File: src/rtl/ex_control_issue.sv
// Execute-stage control issue: decodes an opcode into a one-hot ALU control word and presents it
// to EX, holding multi-cycle MUL/DIV/MOD words for their full latency before marking them valid.
module ex_control_issue #(
  parameter int unsigned MUL_LAT = 2,
  parameter int unsigned DIV_LAT = 4
) (
  input  logic        clk,
  input  logic        reset,
  input  logic        id_valid,
  input  logic [4:0]  id_opcode,
  input  logic [3:0]  id_rd,
  output logic        id_ready,
  input  logic        flush,
  input  logic        ex_ready,
  output logic        ex_valid,
  output logic [21:9] ALU_Signals,
  output logic [3:0]  ex_rd,
  output logic        illegal_op
);

  localparam int unsigned MaxLat = (MUL_LAT > DIV_LAT) ? MUL_LAT : DIV_LAT;
  localparam int unsigned CntW   = $clog2(MaxLat + 1);

  typedef enum logic [1:0] {StIdle, StHold, StIssue} state_e;

  state_e            state_q, state_d;
  logic [CntW-1:0]   cnt_q, cnt_d;
  logic [12:0]       word_q, word_d;
  logic              ex_valid_q, ex_valid_d;
  logic [3:0]        ex_rd_q, ex_rd_d;
  logic              illegal_q, illegal_d;

  logic [12:0]       dec_word;
  logic              dec_illegal;
  logic              dec_multi;
  logic [CntW-1:0]   dec_cnt;
  logic              accept;

  // Opcode decode; word bit 0 corresponds to ALU_Signals[9].
  always_comb begin
    dec_word    = '0;
    dec_illegal = 1'b0;
    dec_multi   = 1'b0;
    dec_cnt     = '0;
    case (id_opcode)
      5'b00000, 5'b01110, 5'b01111: dec_word = 13'h0001;
      5'b00001: dec_word = 13'h0002;
      5'b00010: begin
        dec_word = 13'h0008;
        if (MUL_LAT > 1) begin
          dec_multi = 1'b1;
          dec_cnt   = CntW'(MUL_LAT - 1);
        end
      end
      5'b00011, 5'b00100: begin
        dec_word = (id_opcode == 5'b00011) ? 13'h0010 : 13'h0020;
        if (DIV_LAT > 1) begin
          dec_multi = 1'b1;
          dec_cnt   = CntW'(DIV_LAT - 1);
        end
      end
      5'b00101: dec_word = 13'h0004;
      5'b00110: dec_word = 13'h0400;
      5'b00111: dec_word = 13'h0200;
      5'b01000: dec_word = 13'h0800;
      5'b01001: dec_word = 13'h1000;
      5'b01010: dec_word = 13'h0040;
      5'b01011: dec_word = 13'h0080;
      5'b01100: dec_word = 13'h0100;
      5'b01101, 5'b10000, 5'b10001, 5'b10010, 5'b10011, 5'b10100: dec_word = '0;
      default:  dec_illegal = 1'b1;
    endcase
  end

  assign id_ready = !reset && !flush &&
                    (state_q == StIdle || (state_q == StIssue && ex_ready));
  assign accept   = id_valid && id_ready;

  always_comb begin
    state_d    = state_q;
    cnt_d      = cnt_q;
    word_d     = word_q;
    ex_valid_d = ex_valid_q;
    ex_rd_d    = ex_rd_q;
    illegal_d  = 1'b0;
    if (flush) begin
      state_d    = StIdle;
      cnt_d      = '0;
      word_d     = '0;
      ex_valid_d = 1'b0;
      ex_rd_d    = '0;
    end else if (accept) begin
      word_d    = dec_word;
      ex_rd_d   = id_rd;
      illegal_d = dec_illegal;
      if (dec_multi) begin
        state_d    = StHold;
        cnt_d      = dec_cnt;
        ex_valid_d = 1'b0;
      end else begin
        state_d    = StIssue;
        cnt_d      = '0;
        ex_valid_d = 1'b1;
      end
    end else begin
      case (state_q)
        StHold: begin
          cnt_d = cnt_q - 1'b1;
          if (cnt_q == CntW'(1)) begin
            state_d    = StIssue;
            ex_valid_d = 1'b1;
          end
        end
        StIssue: begin
          if (ex_ready) begin
            state_d    = StIdle;
            word_d     = '0;
            ex_valid_d = 1'b0;
            ex_rd_d    = '0;
          end
        end
        default: ;
      endcase
    end
  end

  always_ff @(posedge clk) begin
    if (reset) begin
      state_q    <= StIdle;
      cnt_q      <= '0;
      word_q     <= '0;
      ex_valid_q <= 1'b0;
      ex_rd_q    <= '0;
      illegal_q  <= 1'b0;
    end else begin
      state_q    <= state_d;
      cnt_q      <= cnt_d;
      word_q     <= word_d;
      ex_valid_q <= ex_valid_d;
      ex_rd_q    <= ex_rd_d;
      illegal_q  <= illegal_d;
    end
  end

  assign ex_valid    = ex_valid_q;
  assign ALU_Signals = word_q;
  assign ex_rd       = ex_rd_q;
  assign illegal_op  = illegal_q;

endmodule
File: config.mk
export PLATFORM = asap7
export DESIGN_NAME = ex_control_issue
export DESIGN_NICKNAME = d
export VERILOG_FILES = /design/src/rtl/ex_control_issue.sv
export SDC_FILE = /design/constraint.sdc
export NUM_CORES = 1
export LEC_CHECK = 0
export BUFFER_PORTS_ARGS = -buffer_cell BUFx2_ASAP7_75t_R
export CAP_MARGIN = 25
export CORE_ASPECT_RATIO = 0.9
export CORE_MARGIN = 1.5
export CORE_UTILIZATION = 25
export CORNER = BC
export CTS_CLUSTER_DIAMETER = 15
export DETAILED_ROUTE_END_ITERATION = 8
export GPL_TIMING_DRIVEN = 0
export PLACE_DENSITY_LB_ADDON = 0.3
export SYNTH_ARGS = -nofsm -noshare
export SYNTH_HDL_FRONTEND = slang
export SYNTH_SLANG_ARGS = --single-unit
export TNS_END_PERCENT = 50
File: constraint.sdc
# times in ps, capacitances in fF
create_clock -name clk -period 331 [get_ports clk]
set_input_delay 33.1 -clock clk [delete_from_list [all_inputs] [get_ports clk]]
set_output_delay 33.1 -clock clk [all_outputs]
set_load 5 [all_outputs]
# [Word-level counts from Yosys, hierarchy flattened]
# Index checks and enable logic that the tools add are counted.
[classes] n_addsub=1 eq_ne=25 n_mux=24 bitwise_logic=1 n_reduce_logical=21
[op_table] operator="$pmux 13 s12" n=1
[op_table] operator="$eq 5x4->1 const B" n=8
[op_table] operator="$mux 13" n=3
[op_table] operator="$eq 5x5->1 const B" n=5
[op_table] operator="$reduce_or 21->1" n=1
[op_table] operator="$eq 5x3->1 const B" n=4
[op_table] operator="$mux 4" n=3
[op_table] operator="$eq 5x2->1 const B" n=2
[op_table] operator="$mux 3" n=3
[op_table] operator="$reduce_or 3->1" n=3
[op_table] operator="$mux 2" n=4
[op_table] operator="$pmux 2 s2" n=2
[op_table] operator="$mux 1" n=6
[op_table] operator="$mux 6" n=1
[op_table] operator="$ne 3x3->1 const B" n=2
[op_table] operator="$reduce_bool 2->1" n=3
[op_table] operator="$eq 5x1->1 const B" n=1
[op_table] operator="$logic_not 5->1" n=1
[op_table] operator="$logic_and 1x1->1" n=4
[op_table] operator="$reduce_or 2->1" n=2
[op_table] operator="$eq 3x1->1 const B" n=1
[op_table] operator="$reduce_and 3->1" n=1
[op_table] operator="$reduce_bool 3->1" n=1
[op_table] operator="$sub 3x1->3 const B" n=1
[op_table] operator="other kinds (8)" n=9
[word_totals] reg_bits=24 output_inout_bits=20 word_cells=78

# [Depth between registers and ports, before layout]
# Gate-level depths: netlist (run 1).
[logic_depth] word_depth=7 mapped_depth=8 depth_no_buf=4

# [Worst setup path before layout (run 1)]
# OpenSTA, ideal clock, no wires.
[synth_path] kind="reg-to-reg" start="register state_q[0]" end="register word_q[3], in the netlist ALU_Signals[12]" setup_ps=15.1 arrival_ps=173.8 required_time_ps=315.9 setup_slack_ps=142.2 path_stages_with_launch=9 path_buffers=4 path_cell_list="DFFHQNx1 BUFx6f OA211x2 BUFx6f AO32x1 BUFx6f BUFx12f NOR2x1 OA21x2"
[synth_via] elab_chain_cells=7 elab_cells_between_ends=10 cone_classes="eq/ne (1); mux (1); reduce/logical (8)"
[synth_rtl] item="start: declaration" line="26" text="state_e state_q, state_d;"
[synth_rtl] item="start signal: assignment" line="129" text="state_q <= StIdle;"
[synth_rtl] item="start signal: assignment" line="136" text="state_q <= state_d;"
[synth_rtl] item="$eq 2x2->1" line="76, 106"
[synth_rtl] item="$logic_and 1x1->1" line="76" text="(state_q == StIdle || (state_q == StIssue && ex_ready));"
[synth_rtl] item="$logic_or 1x1->1" line="76"
[synth_rtl] item="$logic_and 1x1->1" line="75" text="assign id_ready = !reset && !flush &&"
[synth_rtl] item="$logic_and 1x1->1" line="77" text="assign accept = id_valid && id_ready;"
[synth_rtl] item="$reduce_bool 2->1 (no line)"
[synth_rtl] item="$reduce_and 2->1 (no line)"
[synth_rtl] item="end signal: assignment" line="138" text="word_q <= word_d;"
[synth_rtl] item="end: declaration" line="28" text="logic [12:0] word_q, word_d;"
# Several ways; a longest one is shown, not always the timed one.
# A chain may end at the register's enable or synchronous reset.

# [Worst setup path in the final report (run 1)]
[layout_path] start="register state_q[0]" end="register word_q[7], in the netlist ALU_Signals[16]"
# Same word-level chain as after synthesis.

==> results of run 1 <==
## logic make-up after synthesis
kind of cell              synth area share (%)
xor gates and xnor gates                 0.863
AOI/OAI and AO/OA                         23.1
and+or+nand+nor                           27.4
DFF                                       36.1
buffers and inverters                     12.6
## worst paths after layout
| check | to | slack (ps) | depth (start not counted) |
|---|---|---|---|
| worst min-delay path | state_q[1] | 15 | 3 |
| worst max-delay path | ALU_Signals[16] | 134 | 8 |
| worst min register to register | ex_rd[1] | 49 | 2 |
| worst max register to register | ALU_Signals[16] | 134 | 8 |
## synth_stat cells (3+ instances only)
library cell	instances	area share [%]
DFFHQNx1	23	36
BUFx2	4	1.6
OA211x2	4	2.5
OA21x2	15	8.2
INVx1	31	7.3
AND3x1	12	5.6
NOR2x1	17	8.0
OAI22x1	4	3.1
AO21x1	3	1.4
NAND2x1	6	2.8
BUFx6f	3	2.4
AND4x1	4	2.2
AND2x2	11	5.2
## power breakdown
| part | switching [W] | internal [W] | total, W |
|---|---|---|---|
| sequential | 0.000000692 | 0.000105 | 0.000106 |
| clock | 0.0000342 | 0.0000330 | 0.0000672 |
| combinational | 0.0000188 | 0.0000127 | 0.0000316 |
| total | 0.0000537 | 0.000151 | 0.000205 |
## through the flow
stage                     worst slack, ps  std cells  instance area, um^2
final                                 134        249                 23.1
after floorplan                       142        154                 18.6
after CTS                             134        249                 23.1
after detailed placement              134        245                 22.7
after global routing                  127        249                 23.1
after global placement                133        245                 22.7
## layer usage
layer | up-vias | wire length (um) | track usage [%]
M6 | 0 | 0 | 0
M1 | 578 | - | -
M2 | 663 | 193 | 9.12
M4 | 11 | 30 | 1.89
M3 | 53 | 135 | 4.97
M7 | - | 0 | 0
M5 | 0 | 9 | 0.584
## worst max-delay path, stage by stage, from the launching register on
cell      delay [ps]
DFFHQNx1          42
BUFx6f            17
OA211x2           29
BUFx6f            15
AO32x1            25
BUFx6f            18
BUFx12f           17
NOR2x1             8
OA21x2            16
## cell type report
cell class | count | area share, %
multi-input cells | 92 | 41.2
flip-flops and latches | 23 | 29.0
repair buffers | 33 | 10.4
well taps | 58 | 7.31
inverters | 31 | 5.86
plain buffers | 8 | 4.28
clock buffers | 4 | 1.95
## sequential cells by signal, indices dropped and copies added (netlist names)
register and count:
ALU_Signals 13, ex_rd 4, cnt_q 3, state_q 2, illegal_op 1
==> impl_metrics.json, run 1 <==
{
  "status": "finished clean",
  "finish.utilization_pct": 32.6,
  "crit_required_ps": 360,
  "power_w": 0.000205,
  "grt_pass1_wl_um": 596,
  "cts-resized-gates": 0,
  "max_freq_mhz": 5070,
  "r2r-start": "state_q[0]",
  "dp_hpwl_um": 297,
  "groute.usage.overall_pct": 3.37,
  "cts.sinks": 23,
  "mostFrequentLayoutCells": "BUFx2, INVx1, DFFHQNx1",
  "num_antenna_cells": 0,
  "period_share_pct": 59.6,
  "async_flop_share_pct": 0,
  "area_growth_pct": 24.5,
  "hp-start": "flush",
  "final_max_slew_viol_count": 0,
  "seq_area_um2": 6.71,
  "vias_per_cell": 5.24,
  "first_global_vias": 1189,
  "synth_cell_types": 27,
  "drt_first_iter_violations": 10,
  "port-buffer-count": 33,
  "ioPinCount": 34,
  "cp.arrival_ps": 226,
  "hold_viol": 0,
  "vias": 1305,
  "cts_post_setup_buffers_inserted": 0,
  "rsz0062_at_grt": "no",
  "worst_pin_slew_ps": 57.8,
  "cts-root-buf": "BUFx2",
  "cp_max_fo": 10,
  "num-fill-cells": 377,
  "crit_type": "reg -> reg",
  "start_util_pct": 26.2,
  "whs_ps": 15.4,
  "ctsHoldBuffers": 0,
  "fp.coreArea_um2": 71.0,
  "critPathLaunchType": "flop",
  "routed_wl_um": 369,
  "die_w_um": 12.1,
  "tns_ps": 0,
  "power_density_nw_per_um2": 8850,
  "syn_avg_cell_area_um2": 0.121,
  "crit_path_end_kind": "flop",
  "hold_path_class": "in -> reg",
  "slew_headroom_pct": 81.9,
  "drtAntennaViolNets": 0,
  "vdd_drop_max_mv": 2.36,
  "power.leakage_nw": 14.3,
  "drv_cap": 0,
  "drc": 0,
  "gp_congestion": 0.496,
  "yosysSeqAreaShare_pct": 36.1,
  "htreeDepth": 1,
  "drive_gt1_share_pct": 41.9,
  "synth_seq_cells": 23,
  "finalSetupViolCount": 0,
  "ys.flop_type": "DFFHQNx1",
  "layout_commonest_cell": "BUFx2",
  "syn_inst": 154,
  "yosysWarnings": 1,
  "startpoint": "state_q[0]",
  "skew_ps": 2.83,
  "synth_nets": 168,
  "cts_inserted_buffers": 3,
  "grt_max_degree": 14,
  "period_needed_ps": 197,
  "cts_tree": "done",
  "clock_latency_ps": 36,
  "syn_area_um2": 18.6,
  "wl_per_cell_um": 1.48,
  "rows": 29,
  "overflow": 0,
  "die-area_um2": 135,
  "drt_first_pass_iters": 3,
  "clk_path_buf_depth": 2,
  "final_nets": 206,
  "multi_input_area_um2": 9.54,
  "die_h_um": 11.2,
  "clk_pin_slew_ps": 31
}
Note: power is estimated with default switching activity, not from simulation.
==> run 2, diff against run 1 <==
==> constraint.sdc (replaced) <==
# times in ps, capacitances in fF
create_clock -name clk -period 190 [get_ports clk]
set_input_delay 19 -clock clk [delete_from_list [all_inputs] [get_ports clk]]
set_output_delay 19 -clock clk [all_outputs]
set_load 5 [all_outputs]
==> impl_metrics.json, run 2 (synthesis results as in run 1) <==
{
  "placed_cells": 245,
  "fp.coreArea_um2": 71.0,
  "start_util_pct": 26.2,
  "groute.usage.overall_pct": 3.42,
  "cp.arrival_ps": 207,
  "cp_max_fo": 6,
  "top_layer_used": "M5",
  "grt_max_degree": 14,
  "crit_required_ps": 219,
  "finish.utilization_pct": 33.5,
  "rows": 29,
  "period_needed_ps": 179,
  "largest_reg_flops": 13,
  "max_freq_mhz": 5600,
  "power_density_nw_per_um2": 15200,
  "die_h_um": 11.2,
  "clk_pin_slew_ps": 31,
  "multi_input_area_um2": 9.54,
  "whs_ps": 1.32,
  "crit_type": "reg -> reg",
  "htreeDepth": 1,
  "area_growth_pct": 27.9,
  "die-area_um2": 135,
  "hold_path_class": "in -> reg",
  "seq_area_um2": 6.71,
  "wl_m3_um": 141,
  "cts_inserted_buffers": 3,
  "port-buffer-count": 33,
  "overflow": 0,
  "cts-root-buf": "BUFx2",
  "dp_hpwl_um": 297,
  "num-fill-cells": 375,
  "pre_cts_ws_ps": -7.45,
  "critPathLaunchType": "flop",
  "drive_gt1_share_pct": 44.2,
  "clock_latency_ps": 36,
  "drc": 0,
  "period_share_pct": 94.0,
  "cts.sinks": 23,
  "final_max_slew_viol_count": 0,
  "layout_commonest_cell": "BUFx2",
  "gp_congestion": 0.496,
  "fin_cells": 257,
  "crit_path_end_kind": "flop",
  "setup_ws_ps": 11.5,
  "finalSetupViolCount": 0,
  "first_global_vias": 1204,
  "status": "finished clean",
  "wl_m2_um": 197,
  "drt_first_pass_iters": 3,
  "grt_pass1_wl_um": 603,
  "drv_cap": 0,
  "rsz0062_at_grt": "no",
  "cts_tree": "done",
  "worst_pin_slew_ps": 57.9,
  "slew_headroom_pct": 81.9,
  "drt_first_iter_violations": 4,
  "clk_path_buf_depth": 2,
  "routed_wl_um": 381,
  "mostFrequentLayoutCells": "BUFx2, INVx1, DFFHQNx1",
  "wl_m4_um": 32,
  "vias_per_cell": 5.34,
  "die_w_um": 12.1,
  "vias": 1372,
  "final_nets": 214,
  "vdd_drop_max_mv": 4.17,
  "hold_viol": 0,
  "num_antenna_cells": 0,
  "wl_per_cell_um": 1.48,
  "drtAntennaViolNets": 0,
  "ioPinCount": 34,
  "skew_ps": 3.00,
  "power.leakage_nw": 14.9
}
[run 2: cell type report]
class / count / share of cell area [%]
inverters: 31 / 5.70
well taps: 58 / 7.11
flip-flops and latches: 23 / 28.2
repair buffers: 42 / 13.4
clock buffers: 4 / 1.90
multi-input cells: 92 / 40.1
plain buffers: 7 / 3.56
[run 2: final timing paths]
kind,from,endpoint,slack [ps],cells after the start
setup reg to reg,state_q[1],cnt_q[1],11,5
hold / removal,flush,state_q[1],1,3
hold reg to reg,ex_rd[1],ex_rd[1],49,2
setup / recovery,state_q[1],cnt_q[1],11,5
[run 2: where the power goes]
| group | internal (W) | switching [W] | leakage (nW) |
|---|---|---|---|
| Clock | 0.0000575 | 0.0000590 | 0.359 |
| Combinational | 0.0000262 | 0.0000339 | 10.7 |
| Sequential | 0.000183 | 0.00000120 | 3.79 |
| Total | 0.000267 | 0.0000941 | 14.9 |
[run 2: per-stage QoR]
step / cell area, um^2 / power, W / TNS [ps]
final: 23.8 / 0.000361 / 0
after global routing: 23.8 / 0.000370 / 0
after CTS: 23.3 / 0.000359 / 0
after detailed placement: 22.7 / 0.000247 / -65.3
after global placement: 22.7 / 0.000247 / -70.9
after floorplan: 18.6 / 0.000232 / 0
[run 2: routing by layer]
layer  track usage, %  up-vias
M7                  0        -
M3               4.95       65
M6                  0        0
M4               1.89       11
M1                  -      594
M2               9.33      702
M5              0.646        0
[run 2: timing repair]
| action | 4_1_cts | 5_1_grt |
|---|---|---|
| gates resized for setup | 0 | 0 |
| setup endpoints to repair | 10 | 12 |
| hold buffers | 0 | 0 |
| setup buffers | 2 | 7 |
| pin swaps | 1 | 2 |
[run 2: worst max-delay path: stages (launching register included)]
cell	delay, ps
DFFHQNx1	51
OA211x2	28
BUFx3	16
AND3x1	28
AND3x1	25
OA31x2	21
